==> src/rtl/dmem_arbiter_if.sv <==
// Requester-side bus of dmem_arbiter: one request (read or write) plus its read response.
// The requester holds the master modport, the arbiter the slave modport.
interface dmem_arbiter_if #(
    parameter int ADDR_W = 4,
    parameter int DATA_W = 8
);
    logic              valid;
    logic              we;
    logic [ADDR_W-1:0] addrA;
    logic [ADDR_W-1:0] addrB;
    logic [DATA_W-1:0] wdata;
    logic              ready;
    logic              rspValid;
    logic [DATA_W-1:0] rspDataA;
    logic [DATA_W-1:0] rspDataB;

    modport master (
        output valid, we, addrA, addrB, wdata,
        input  ready, rspValid, rspDataA, rspDataB
    );

    modport slave (
        input  valid, we, addrA, addrB, wdata,
        output ready, rspValid, rspDataA, rspDataB
    );
endinterface

==> src/rtl/dmem_arbiter.sv <==
// Two-requester round-robin controller for a 16x8 data memory with one write port and two
// combinational read ports; sweeps the memory to zero after reset or on clear_req.
module dmem_arbiter #(
    parameter int ADDR_W = 4,
    parameter int DATA_W = 8
) (
    input  logic              clk,
    input  logic              reset,
    input  logic              clear_req,
    output logic              busy,
    dmem_arbiter_if.slave     req0,
    dmem_arbiter_if.slave     req1,
    output logic              mem_we,
    output logic [ADDR_W-1:0] mem_waddr,
    output logic [DATA_W-1:0] mem_wdata,
    output logic [ADDR_W-1:0] mem_raddr1,
    output logic [ADDR_W-1:0] mem_raddr2,
    input  logic [DATA_W-1:0] mem_rdata1,
    input  logic [DATA_W-1:0] mem_rdata2
);

    localparam logic [0:0]        ST_CLEAR  = 1'b0;
    localparam logic [0:0]        ST_SERVE  = 1'b1;
    localparam logic [ADDR_W-1:0] LAST_ADDR = '1;

    logic [0:0]        state;
    logic [ADDR_W-1:0] clearCnt;
    logic              lastGrant;
    logic              serving;
    logic              grant0;
    logic              grant1;
    logic              selWe;
    logic [ADDR_W-1:0] selAddrA;
    logic [ADDR_W-1:0] selAddrB;
    logic [DATA_W-1:0] selWdata;

    assign busy    = (state == ST_CLEAR);
    assign serving = (state == ST_SERVE) && !clear_req;

    // A lone requester always wins; on a tie the one that did not win last time goes.
    assign grant0 = serving && req0.valid && (!req1.valid || lastGrant);
    assign grant1 = serving && req1.valid && (!req0.valid || !lastGrant);

    assign req0.ready = grant0;
    assign req1.ready = grant1;

    always_comb begin
        selWe    = req0.we;
        selAddrA = req0.addrA;
        selAddrB = req0.addrB;
        selWdata = req0.wdata;
        if (grant1) begin
            selWe    = req1.we;
            selAddrA = req1.addrA;
            selAddrB = req1.addrB;
            selWdata = req1.wdata;
        end
    end

    // The clear sweep owns the write port; otherwise the granted requester drives the ports.
    always_comb begin
        mem_we     = 1'b0;
        mem_waddr  = '0;
        mem_wdata  = '0;
        mem_raddr1 = '0;
        mem_raddr2 = '0;
        if (state == ST_CLEAR) begin
            mem_we    = 1'b1;
            mem_waddr = clearCnt;
        end else if (grant0 || grant1) begin
            if (selWe) begin
                mem_we    = 1'b1;
                mem_waddr = selAddrA;
                mem_wdata = selWdata;
            end else begin
                mem_raddr1 = selAddrA;
                mem_raddr2 = selAddrB;
            end
        end
    end

    always_ff @(posedge clk or negedge reset) begin
        if (!reset) begin
            state     <= ST_CLEAR;
            clearCnt  <= '0;
            lastGrant <= 1'b1;
        end else begin
            case (state)
                ST_CLEAR: begin
                    clearCnt <= clearCnt + 1'b1;
                    if (clearCnt == LAST_ADDR) begin
                        state <= ST_SERVE;
                    end
                end
                default: begin
                    if (clear_req) begin
                        state    <= ST_CLEAR;
                        clearCnt <= '0;
                    end
                end
            endcase
            if (grant0) begin
                lastGrant <= 1'b0;
            end else if (grant1) begin
                lastGrant <= 1'b1;
            end
        end
    end

    // Read data is captured at the end of the grant cycle and held until the next response.
    always_ff @(posedge clk or negedge reset) begin
        if (!reset) begin
            req0.rspValid <= 1'b0;
            req0.rspDataA <= '0;
            req0.rspDataB <= '0;
        end else begin
            req0.rspValid <= grant0 && !req0.we;
            if (grant0 && !req0.we) begin
                req0.rspDataA <= mem_rdata1;
                req0.rspDataB <= mem_rdata2;
            end
        end
    end

    always_ff @(posedge clk or negedge reset) begin
        if (!reset) begin
            req1.rspValid <= 1'b0;
            req1.rspDataA <= '0;
            req1.rspDataB <= '0;
        end else begin
            req1.rspValid <= grant1 && !req1.we;
            if (grant1 && !req1.we) begin
                req1.rspDataA <= mem_rdata1;
                req1.rspDataB <= mem_rdata2;
            end
        end
    end

endmodule

==> src/flat_wrapper.sv <==
// flat-port wrapper written by rule: the top's interface ports become plain ports
module dmem_arbiter_flat 
#(
    parameter int ADDR_W = 4,
    parameter int DATA_W = 8
)
  (clk, reset, clear_req, busy, mem_we, mem_waddr, mem_wdata, mem_raddr1, mem_raddr2, mem_rdata1, mem_rdata2, req0_valid, req0_we, req0_addrA, req0_addrB, req0_wdata, req0_ready, req0_rspValid, req0_rspDataA, req0_rspDataB, req1_valid, req1_we, req1_addrA, req1_addrB, req1_wdata, req1_ready, req1_rspValid, req1_rspDataA, req1_rspDataB);
  dmem_arbiter_if #(.ADDR_W(ADDR_W), .DATA_W(DATA_W)) req0_i ();
  dmem_arbiter_if #(.ADDR_W(ADDR_W), .DATA_W(DATA_W)) req1_i ();
  input  logic clk;
  input  logic reset;
  input  logic clear_req;
  output logic busy;
  output logic mem_we;
  output logic [ADDR_W-1:0] mem_waddr;
  output logic [DATA_W-1:0] mem_wdata;
  output logic [ADDR_W-1:0] mem_raddr1;
  output logic [ADDR_W-1:0] mem_raddr2;
  input  logic [DATA_W-1:0] mem_rdata1;
  input  logic [DATA_W-1:0] mem_rdata2;
  input wire logic [$bits(req0_i.valid)-1:0] req0_valid;
  input wire logic [$bits(req0_i.we)-1:0] req0_we;
  input wire logic [$bits(req0_i.addrA)-1:0] req0_addrA;
  input wire logic [$bits(req0_i.addrB)-1:0] req0_addrB;
  input wire logic [$bits(req0_i.wdata)-1:0] req0_wdata;
  output wire logic [$bits(req0_i.ready)-1:0] req0_ready;
  output wire logic [$bits(req0_i.rspValid)-1:0] req0_rspValid;
  output wire logic [$bits(req0_i.rspDataA)-1:0] req0_rspDataA;
  output wire logic [$bits(req0_i.rspDataB)-1:0] req0_rspDataB;
  input wire logic [$bits(req1_i.valid)-1:0] req1_valid;
  input wire logic [$bits(req1_i.we)-1:0] req1_we;
  input wire logic [$bits(req1_i.addrA)-1:0] req1_addrA;
  input wire logic [$bits(req1_i.addrB)-1:0] req1_addrB;
  input wire logic [$bits(req1_i.wdata)-1:0] req1_wdata;
  output wire logic [$bits(req1_i.ready)-1:0] req1_ready;
  output wire logic [$bits(req1_i.rspValid)-1:0] req1_rspValid;
  output wire logic [$bits(req1_i.rspDataA)-1:0] req1_rspDataA;
  output wire logic [$bits(req1_i.rspDataB)-1:0] req1_rspDataB;
  assign req0_i.valid = req0_valid;
  assign req0_i.we = req0_we;
  assign req0_i.addrA = req0_addrA;
  assign req0_i.addrB = req0_addrB;
  assign req0_i.wdata = req0_wdata;
  assign req0_ready = req0_i.ready;
  assign req0_rspValid = req0_i.rspValid;
  assign req0_rspDataA = req0_i.rspDataA;
  assign req0_rspDataB = req0_i.rspDataB;
  assign req1_i.valid = req1_valid;
  assign req1_i.we = req1_we;
  assign req1_i.addrA = req1_addrA;
  assign req1_i.addrB = req1_addrB;
  assign req1_i.wdata = req1_wdata;
  assign req1_ready = req1_i.ready;
  assign req1_rspValid = req1_i.rspValid;
  assign req1_rspDataA = req1_i.rspDataA;
  assign req1_rspDataB = req1_i.rspDataB;
  dmem_arbiter #(.ADDR_W(ADDR_W), .DATA_W(DATA_W)) u_core (.clk(clk), .reset(reset), .clear_req(clear_req), .busy(busy), .req0(req0_i), .req1(req1_i), .mem_we(mem_we), .mem_waddr(mem_waddr), .mem_wdata(mem_wdata), .mem_raddr1(mem_raddr1), .mem_raddr2(mem_raddr2), .mem_rdata1(mem_rdata1), .mem_rdata2(mem_rdata2));
endmodule
==> config.mk <==
export PLATFORM = ihp-sg13g2
export DESIGN_NAME = dmem_arbiter_flat
export DESIGN_NICKNAME = d
export VERILOG_FILES = /design/src/rtl/dmem_arbiter_if.sv /design/src/rtl/dmem_arbiter.sv /design/src/flat_wrapper.sv
export SDC_FILE = /design/constraint.sdc
export NUM_CORES = 1
export LEC_CHECK = 0
export BUFFER_PORTS_ARGS = -buffer_cell sg13g2_buf_4
export CAP_MARGIN = 25
export CORE_MARGIN = 24
export CORE_UTILIZATION = 51
export DETAILED_ROUTE_END_ITERATION = 10
export PLACE_DENSITY = 0.94
export SKIP_CTS_REPAIR_TIMING = 1
export SLEW_MARGIN = 20
export SYNTH_ARGS = -nofsm -noshare
export SYNTH_HDL_FRONTEND = slang
export SYNTH_SLANG_ARGS = --single-unit
export TNS_END_PERCENT = 100
==> constraint.sdc <==
create_clock -name clk -period 2.4 [get_ports clk]
set_input_delay 0.24 -clock clk [delete_from_list [all_inputs] [get_ports clk]]
set_output_delay 0.24 -clock clk [all_outputs]
set_load 0.05 [all_outputs]
==> results of run 1 <==
## flip-flops by register name (all words and copies together) (netlist names)
register              cells
u_core.req0.rspDataA      8
u_core.req0.rspDataB      8
u_core.req1.rspDataA      8
u_core.req1.rspDataB      8
u_core.clearCnt           4
u_core.lastGrant          1
u_core.req0.rspValid      1
u_core.req1.rspValid      1
u_core.state              1
## worst paths after layout
kind | depth (start not counted) | from | end
worst max register to register | 5 | u_core.state$_DFF_PN0_ | u_core.req0.rspDataA[4]$_DFFE_PN0P_
worst min-delay path | 2 | mem_rdata2[3] | u_core.req0.rspDataB[3]$_DFFE_PN0P_
worst max-delay path | 6 | u_core.state$_DFF_PN0_ | mem_wdata[3]
max in group asynchronous | 3 | reset | u_core.clearCnt[0]$_DFFE_PN0P_
worst min register to register | 1 | u_core.lastGrant$_DFFE_PN1P_ | u_core.lastGrant$_DFFE_PN1P_
min in group asynchronous | 1 | reset | u_core.req1.rspDataA[3]$_DFFE_PN0P_
## stage by stage
step                      std cells  total power [mW]
after floorplan                 184             2.067
after global placement          303             2.519
after detailed placement        303             2.562
after CTS                       312             2.837
after global routing            312             2.931
final                           312             2.821
## power by group through the flow
stage / Clock (mW) / Sequential (mW) / Combinational [mW]
floorplan: 0 / 1.71 / 0.355
global placement: 0 / 1.39 / 1.13
detailed placement: 0 / 1.40 / 1.16
CTS: 0.274 / 1.39 / 1.17
global route: 0.298 / 1.42 / 1.22
finish: 0.272 / 1.39 / 1.16
## area by class of cell
class                      instances  area share
timing repair buffer             132      0.3267
inverter                          22     0.02210
sequential                        40      0.3616
multi-input combinational        109      0.2655
clock buffer                       9     0.02410
## cells by family (layout without fill, tap and decap cells)
group           after synthesis  after routing  synth area share
simple gates                 52             52            0.1499
flops                        40             40            0.5307
buf+inv                      35            163           0.07961
mux                          33             33            0.1622
compound gates               24             24           0.07764
## metal layers
metal | global-route usage | vias up | share of wire
Metal1 | - | 941 | -
Metal2 | 0.1885 | 868 | 0.46
Metal3 | 0.1431 | 45 | 0.51
Metal4 | 0 | 0 | 0.024
Metal5 | 0 | - | 0
## cells in the final DEF (no fill, tap or decap), types with 2 or more instances in the layout
cell	n
buf_4	121
nor4_1	23
dfrbpq_1	40
buf_1	20
o21ai_1	4
mux2_1	33
nand3_1	2
nand3b_1	2
inv_1	22
nor3_1	2
nor3_2	3
nor2_1	3
nor2b_1	6
or3_1	5
a21o_1	19
nand2_1	3
==> results.sh, run 1 <==
export IMPL_p_int_mw=1.880
export IMPL_setup_violations=0
export IMPL_tritoncts_num_buffers=9
export IMPL_post_synth_top_count_cell="dfrbpq_1"
export IMPL_max_slew_margin_rel=0.8717
export IMPL_net_switching_power_uw=941.2
export IMPL_run_status="finished clean"
export IMPL_syn_mean_instance_area_um2=20.07
export IMPL_synth_warnings=1
export IMPL_utilization=0.8036
export IMPL_cts_tree="built"
export IMPL_critical_path_top_delay_family="buffers and inverters"
export IMPL_synth_nets=239
export IMPL_power_share_sequential=0.493
export IMPL_tapcell_inserted=0
export IMPL_timing_critical_path_from_type="register"
export IMPL_dr_first_iter_drc_count=137
export IMPL_syn_inst=184
export IMPL_clk_latency_ps=220
export IMPL_report_final_hold_viol_count=0
export IMPL_switching_share=0.3336
export IMPL_fraction_of_final_layout_cells_with_drive_strength_greater_than_1=0.3974
export IMPL_postRouteAntennaNets=0
export IMPL_drt_wirelength_per_cell_um=33.64
export IMPL_synth_seq_cells=40
export IMPL_cts_root_to_sink_buffers=2
export IMPL_worst_clock_skew_ps=5.788
export IMPL_synth_top_cells_by_area="dfrbpq_1 (53%), mux2_1 (16%), nor4_1 (6.8%), a21o_1 (6.5%), inv_1 (3.2%)"
export IMPL_cp_arrival_ps=1330
export IMPL_gr_usage_all_layers=0.08175
export IMPL_worst_slew_pin_transition_ps=321.8
export IMPL_minimum_hold_slack_ps=212.9
export IMPL_grt_remaining_overflow=0
export IMPL_finalNetCount=369
export IMPL_yosysTopAreaCell="dfrbpq_1"
export IMPL_cts_sinks=40
export IMPL_hold_path_class="input port to register"
export IMPL_critical_path_top_cell_by_count="buf_1"
export IMPL_required_time_reported_for_the_critical_path_endpoint_ps=2160
export IMPL_floorplan_initialDensity=0.5475
export IMPL_worst_ir_drop_vdd_v=0.003746
export IMPL_synth_cell_type_count=21
export IMPL_fmaxAchievable_mhz=638.4
export IMPL_final_max_slew_viol_count=0
export IMPL_critical_path_buf_inv_count=3
export IMPL_die_w_um=133.1
export IMPL_final_tns_setup_ps=0
export IMPL_layout_area_seq_mm2=0.001960
export IMPL_post_dp_cell_area_mm2=0.005289
export IMPL_clkSlewWorstSetupHoldPaths_ps=40
export IMPL_drc=0
export IMPL_powerDensity_mw_per_mm2=520.6
export IMPL_pre_cts_ws_ps=917.5
export IMPL_cp_max_stage_delay_ps=210
export IMPL_static_leakage_power_nw=133.4
export IMPL_min_period_over_period=0.6527
export IMPL_post_dp_hpwl_mm=8.894
export IMPL_final_design_area_no_fill_mm2=0.005420
export IMPL_post_route_worst_setup_slack_ps=833.5
export IMPL_via_count_of_the_first_global_routing_pass=2007
export IMPL_wl_metal2_mm=4.846
export IMPL_placementRows=21
export IMPL_yosysTopAreaCellShare=0.5307
export IMPL_io_pins=113
export IMPL_design_die_area_mm2=0.01771
export IMPL_maxCapViolations=0
export IMPL_buffer_ports_inserted=112
export IMPL_cp_end_kind="output port"
export IMPL_crit_slowest_cell="dfrbpq_1"
export IMPL_regToRegSetupSlack_ps=1030
export IMPL_metal4_length_um=250
export IMPL_grt_start_max_net_pins=9
export IMPL_setup_worst_path_class="register to output port"
export IMPL_vias=1854
export IMPL_global_route_wire_length_before_repair_mm=15.57
export IMPL_synth_area_mm2=0.003692
export IMPL_yosysSeqAreaShare=0.5307
export IMPL_filler_cell_count=258
export IMPL_antenna_found_initial=0
export IMPL_cells_along_the_critical_path="nand3b_1, buf_1, buf_1, nor4_1, a21o_1, buf_4"
export IMPL_finalWirelength_mm=10.50
export IMPL_setup_repair_after_global_routing_missed_its_margin="false"
export IMPL_cts_root_buf="buf_4"
export IMPL_multi_input_area_mm2=0.001439
export IMPL_synth_main_ff_cell="dfrbpq_1"
export IMPL_wl_metal3_mm=5.399
export IMPL_vias_per_cell=5.942
export IMPL_antenna_cells=0
export IMPL_power_share_clock=0.097
export IMPL_drt_pre_antenna_iters=4
export IMPL_chipHeight_um=133.1
export IMPL_core_area_mm2=0.006744
export IMPL_area_growth_syn_to_layout_pct=46.78
export IMPL_finalCriticalPeriod_ps=1566
export IMPL_critical_path_max_fanout=8
export IMPL_htree_num_levels=3
export IMPL_gp_congestion=0.5919
export IMPL_fanout_violations=0
export IMPL_combPwrFrac=0.410
export IMPL_synth_common_cells="dfrbpq_1 (40), mux2_1 (33), nor4_1 (23)"
(Power assumes the default switching activity.)
==> inputs of run 2 (changes only) <==
--- a/config.mk
+++ b/config.mk
@@ -8,9 +8,9 @@
 export BUFFER_PORTS_ARGS = -buffer_cell sg13g2_buf_4
 export CAP_MARGIN = 25
 export CORE_MARGIN = 24
-export CORE_UTILIZATION = 51
+export CORE_UTILIZATION = 43
 export DETAILED_ROUTE_END_ITERATION = 10
-export PLACE_DENSITY = 0.94
+export PLACE_DENSITY = 0.85
 export SKIP_CTS_REPAIR_TIMING = 1
 export SLEW_MARGIN = 20
 export SYNTH_ARGS = -nofsm -noshare
==> constraint.sdc (replaced) <==
create_clock -name clk -period 1.3 [get_ports clk]
set_input_delay 0.13 -clock clk [delete_from_list [all_inputs] [get_ports clk]]
set_output_delay 0.13 -clock clk [all_outputs]
set_load 0.05 [all_outputs]
==> run 2 against run 1 <==
  * First-iteration DRC count shrank 40%
  * Sequential power grew 83%
  * Clock power grew 84%
  * Power grew 86%
  * Via count shrank 2.7%
  * Non-clock buffer count grew 13
  * Wire length grew 1.2%
  * Clock skew shrank 3.9 ps
  * Die area grew 12%
  * Final area grew 8.4%
  * Sequential share of layout area shrank 2.8 points
  * Worst hold slack lost 110 ps
  * Critical endpoint is now mem_wdata[4]
==> results.sh, run 2 (same netlist as run 1, synthesis figures left out) <==
export IMPL_finalWirelength_mm=10.63
export IMPL_critical_path_buf_inv_count=3
export IMPL_buffer_ports_inserted=112
export IMPL_drt_pre_antenna_iters=4
export IMPL_cts_root_buf="buf_4"
export IMPL_setup_repair_after_global_routing_missed_its_margin="true"
export IMPL_cp_end_kind="output port"
export IMPL_worst_ir_drop_vdd_v=0.008470
export IMPL_clk_latency_ps=220
export IMPL_via_count_of_the_first_global_routing_pass=1921
export IMPL_global_route_wire_length_before_repair_mm=14.34
export IMPL_vias_per_cell=5.551
export IMPL_fraction_of_final_layout_cells_with_drive_strength_greater_than_1=0.4615
export IMPL_antenna_found_initial=0
export IMPL_final_tns_setup_ps=0
export IMPL_worst_slew_pin_transition_ps=226.6
export IMPL_filler_cell_count=346
export IMPL_drc=0
export IMPL_tapcell_inserted=0
export IMPL_area_growth_syn_to_layout_pct=59.16
export IMPL_setup_violations=0
export IMPL_finalNetCount=382
export IMPL_post_dp_hpwl_mm=8.525
export IMPL_critical_path_top_delay_family="buffers and inverters"
export IMPL_vias=1804
export IMPL_hold_path_class="input port to register"
export IMPL_grt_start_max_net_pins=9
export IMPL_regToRegSetupSlack_ps=70
export IMPL_cp_arrival_ps=1160
export IMPL_final_common_cell="buf_4"
export IMPL_static_leakage_power_nw=197.0
export IMPL_clkSlewWorstSetupHoldPaths_ps=40
export IMPL_setup_worst_path_class="register to output port"
export IMPL_cells_along_the_critical_path="nand3b_1, buf_4, nor3_2, buf_8, a21o_1, buf_8"
export IMPL_cts_tree="built"
export IMPL_report_final_hold_viol_count=0
export IMPL_crit_slowest_cell="dfrbpq_2"
export IMPL_placementRows=23
export IMPL_io_pins=113
export IMPL_reg2reg_depth=7
export IMPL_critical_path_top_cell_by_count="buf_8"
export IMPL_final_design_area_no_fill_mm2=0.005877
export IMPL_cts_root_to_sink_buffers=2
export IMPL_max_slew_margin_rel=0.9096
export IMPL_final_cell_mix="buf_4 (110), dfrbpq_1 (39), mux2_1 (33), inv_1 (22)"
export IMPL_required_time_reported_for_the_critical_path_endpoint_ps=1170
export IMPL_powerDensity_mw_per_mm2=893.1
export IMPL_postRouteAntennaNets=0
export IMPL_min_period_over_period=0.9932
export IMPL_drt_wirelength_per_cell_um=32.70
export IMPL_gp_congestion=0.5899
export IMPL_multi_input_area_mm2=0.001559
export IMPL_post_dp_cell_area_mm2=0.005331
export IMPL_fanout_violations=0
export IMPL_gr_usage_all_layers=0.06802
export IMPL_worst_setup_path_endpoint="mem_wdata[4]"
export IMPL_final_max_slew_viol_count=0
export IMPL_htree_num_levels=3
export IMPL_run_status="finished clean"
export IMPL_core_area_mm2=0.008054
export IMPL_worst_setup_path_startpoint="u_core.state$_DFF_PN0_"
export IMPL_critical_path_reg2reg_startpoint="u_core.state$_DFF_PN0_"
export IMPL_timing_critical_path_from_type="register"
export IMPL_rr_endpoint="u_core.req1.rspDataB[0]$_DFFE_PN0P_"
export IMPL_layout_area_seq_mm2=0.001961
export IMPL_die_w_um=140.7
export IMPL_floorplan_initialDensity=0.4584
export IMPL_cts_sinks=40
export IMPL_dr_first_iter_drc_count=82
export IMPL_cp_max_stage_delay_ps=200
export IMPL_cp_depth=6
export IMPL_tritoncts_num_buffers=9
export IMPL_grt_remaining_overflow=0
export IMPL_design_die_area_mm2=0.01979
export IMPL_finalCriticalPeriod_ps=1291
export IMPL_worst_clock_skew_ps=1.859
export IMPL_critical_path_max_fanout=8
export IMPL_antenna_cells=0
export IMPL_maxCapViolations=0
export IMPL_chipHeight_um=140.7
export IMPL_fmaxAchievable_mhz=774.5
[run 2: cell count changes in the layout (fill, tap and decap cells not counted)]
cell,delta
nor4_2,+11
buf_8,+19
buf_2,+6
nor4_1,-11
buf_1,-1
dfrbpq_1,-1
buf_4,-11
dfrbpq_2,+1
[run 2: worst min path at each step]
stage                                         from                                  end  slack (ps)  cells past startpoint
floorplan                                    reset       u_core.clearCnt[0]$_DFFE_PN0P_         230                      0
global placement    u_core.clearCnt[2]$_DFFE_PN0P_       u_core.clearCnt[2]$_DFFE_PN0P_         300                      1
detailed placement  u_core.clearCnt[2]$_DFFE_PN0P_       u_core.clearCnt[2]$_DFFE_PN0P_         300                      1
CTS                                  mem_rdata1[7]  u_core.req0.rspDataA[7]$_DFFE_PN0P_         100                      2
global route                         mem_rdata1[1]  u_core.req0.rspDataA[1]$_DFFE_PN0P_          80                      2
finish                               mem_rdata1[6]  u_core.req0.rspDataA[6]$_DFFE_PN0P_         100                      2
[run 2: layer usage]
layer | GRT usage | share of wire | vias up | routed length (um)
Metal5 | 0 | 0 | - | 0
Metal4 | 0 | 0.0052 | 0 | 55
Metal3 | 0.1293 | 0.52 | 8 | 5474
Metal2 | 0.1434 | 0.48 | 831 | 5097
Metal1 | - | - | 965 | -
[run 2: area by class of cell]
type | instances | share of cell area
clock buffer | 9 | 0.02223
timing repair buffer | 145 | 0.3584
sequential | 40 | 0.3337
inverter | 22 | 0.02038
multi-input combinational | 109 | 0.2652
[run 2: stage by stage]
step | hold slack, ps | total power, mW | instances | util | worst slack, ps
5_1_grt | 79.26 | 5.474 | 325 | 0.7297 | -63.98
4_1_cts | 95.60 | 5.209 | 317 | 0.6781 | -149.3
3_5_place_dp | 302.1 | 4.705 | 308 | 0.6619 | 98.66
6_report | 102.8 | 5.248 | 325 | 0.7297 | 8.814
2_1_floorplan | 227.0 | 3.815 | 184 | - | 91.93
3_3_place_gp | 300.3 | 4.661 | 308 | 0.6619 | 116.5
[run 2: power by group]
group          internal (mW)  switching [mW]  total (mW)
Clock                  0.253           0.248       0.501
Sequential              2.35           0.206        2.55
Combinational          0.924            1.27        2.19
[run 2: worst register-to-register path: cells and delay by family, from the launching register on]
| family | cells | stage delay (ps) |
|---|---|---|
| DFF | 1 | 200 |
| muxes | 1 | 180 |
| and+or+nand+nor | 2 | 280 |
| buffers and inverters | 4 | 450 |
==> inputs of run 3 (changes only) <==
==> constraint.sdc (replaced) <==
create_clock -name clk -period 1.3 [get_ports clk]
set_input_delay 0.26 -clock clk [delete_from_list [all_inputs] [get_ports clk]]
set_output_delay 0.26 -clock clk [all_outputs]
set_load 0.05 [all_outputs]
==> run 3 against run 2 <==
  * The flow now finishes with violations (setup timing)
  * Clock power barely moved
  * Non-clock buffer count grew 7
  * Power up 1.4%
  * Worst setup slack got worse by 120 ps
  * Fmax shrank 8.6%
  * Via count is 1.1% higher
  * Critical path depth down 1
  * Global-route usage grew 0.092 points
  * Largest cell class unchanged
  * Largest power group unchanged
  * Highest routed layer unchanged
==> results.sh, run 3 (same netlist as run 1, synthesis figures left out) <==
export IMPL_run_status="complete, but fails checks"
export IMPL_failed_checks="setup timing"
export IMPL_grt_remaining_overflow=0
export IMPL_worst_clock_skew_ps=4.467
export IMPL_finalCriticalPeriod_ps=1413
export IMPL_drc=0
export IMPL_max_slew_margin_rel=0.9145
export IMPL_tapcell_inserted=0
export IMPL_grt_start_max_net_pins=9
export IMPL_post_dp_hpwl_mm=8.909
export IMPL_finalNetCount=389
export IMPL_dr_first_iter_drc_count=83
export IMPL_report_final_hold_viol_count=0
export IMPL_min_period_over_period=1.087
export IMPL_buffer_ports_inserted=112
export IMPL_gr_usage_all_layers=0.06894
export IMPL_die_w_um=140.7
export IMPL_tritoncts_num_buffers=9
export IMPL_finalWirelength_mm=10.66
export IMPL_rr_endpoint="u_core.req1.rspDataB[6]$_DFFE_PN0P_"
export IMPL_powerDensity_mw_per_mm2=895.8
export IMPL_cp_arrival_ps=1150
export IMPL_vias_per_cell=5.494
export IMPL_reg2reg_depth=7
export IMPL_global_route_wire_length_before_repair_mm=14.64
export IMPL_static_leakage_power_nw=196.3
export IMPL_required_time_reported_for_the_critical_path_endpoint_ps=1040
export IMPL_worst_ir_drop_vdd_v=0.006760
export IMPL_hold_path_cell_count=2
export IMPL_utilization=0.7376
export IMPL_total_power_mw=5.321
export IMPL_drt_pre_antenna_iters=4
export IMPL_hold_path_class="input port to register"
export IMPL_fraction_of_final_layout_cells_with_drive_strength_greater_than_1=0.4759
export IMPL_antenna_cells=0
export IMPL_setup_violations=21
export IMPL_final_cell_mix="buf_4 (104), dfrbpq_1 (38), mux2_1 (33), buf_1 (25), buf_8 (23)"
export IMPL_final_max_slew_viol_count=0
export IMPL_critical_path_reg2reg_startpoint="u_core.state$_DFF_PN0_"
export IMPL_fanout_violations=0
export IMPL_fmaxAchievable_mhz=707.8
export IMPL_core_area_mm2=0.008054
export IMPL_post_route_worst_setup_slack_ps=-112.9
export IMPL_vias=1824
export IMPL_via_count_of_the_first_global_routing_pass=1890
export IMPL_clkSlewWorstSetupHoldPaths_ps=40
export IMPL_cts_root_to_sink_buffers=2
export IMPL_setup_repair_after_global_routing_missed_its_margin="true"
export IMPL_clk_latency_ps=210
export IMPL_cts_sinks=40
export IMPL_timing_critical_path_from_type="register"
export IMPL_hold_worst_path_end="u_core.req0.rspDataA[5]$_DFFE_PN0P_"
export IMPL_antenna_found_initial=0
export IMPL_floorplan_initialDensity=0.4584
export IMPL_io_pins=113
export IMPL_chipHeight_um=140.7
export IMPL_critical_path_max_fanout=6
export IMPL_regToRegSetupSlack_ps=70
export IMPL_postRouteAntennaNets=0
export IMPL_drt_wirelength_per_cell_um=32.09
export IMPL_design_die_area_mm2=0.01979
export IMPL_final_common_cell="buf_4"
export IMPL_cp_end_kind="output port"
export IMPL_worst_slew_pin_transition_ps=214.3
export IMPL_cts_tree="built"
export IMPL_cts_root_buf="buf_4"
export IMPL_holdCritStartpoint="mem_rdata1[5]"
export IMPL_htree_num_levels=3
export IMPL_maxCapViolations=0
export IMPL_placementRows=23
export IMPL_area_growth_syn_to_layout_pct=60.88
export IMPL_setup_worst_path_class="register to output port"
export IMPL_gp_congestion=0.5996
-- run 3: worst max-delay path by stage --
stage / from / endpoint / slack [ps] / cells past startpoint
floorplan: clear_req / mem_raddr1[0] / -1 / 5
global placement: clear_req / mem_wdata[3] / -20 / 6
detailed placement: clear_req / mem_waddr[2] / -50 / 6
CTS: u_core.state$_DFF_PN0_ / mem_waddr[2] / -150 / 5
global route: u_core.state$_DFF_PN0_ / mem_wdata[1] / -220 / 6
finish: u_core.state$_DFF_PN0_ / mem_wdata[4] / -110 / 5
-- run 3: metal layers --
layer | GRT usage | up-vias | routed length, um
Metal2 | 0.1629 | 827 | 5516
Metal1 | - | 983 | -
Metal5 | 0 | - | 0
Metal4 | 0 | 0 | 72
Metal3 | 0.1176 | 14 | 5066
-- run 3: critical path, stage by stage, from the launching register on --
cell	delay, ps
dfrbpq_2	200
nand3b_1	140
buf_2	150
nor4_1	210
a21o_1	150
buf_8	100
-- run 3: stage by stage --
step / instance area (um2) / hold slack [ps] / instances / setup TNS, ps / setup WS [ps]
final: 5940 / 236.7 / 332 / -1569 / -112.9
after global routing: 5940 / 216.8 / 332 / -3211 / -218.1
after CTS: 5590 / 227.1 / 325 / -2512 / -149.7
after detailed placement: 5460 / 314.1 / 316 / -493.7 / -49.28
after global placement: 5460 / 303.4 / 316 / -79.30 / -20.01
after floorplan: 3707 / 281.1 / 184 / -11.31 / -1.413
-- run 3: final cells by class --
type | count | area (um2)
inverters | 22 | 119.8
clock buffers | 9 | 130.6
repair buffers | 152 | 2185
flip-flops and latches | 40 | 1963
multi-input cells | 109 | 1542
fillers | 337 | 2114
-- run 3: where the power goes --
part           total, mW  internal (mW)  switching, mW
Sequential          2.56           2.35          0.214
Combinational       2.26          0.978           1.28
Clock              0.499          0.253          0.246
Total               5.32           3.58           1.74
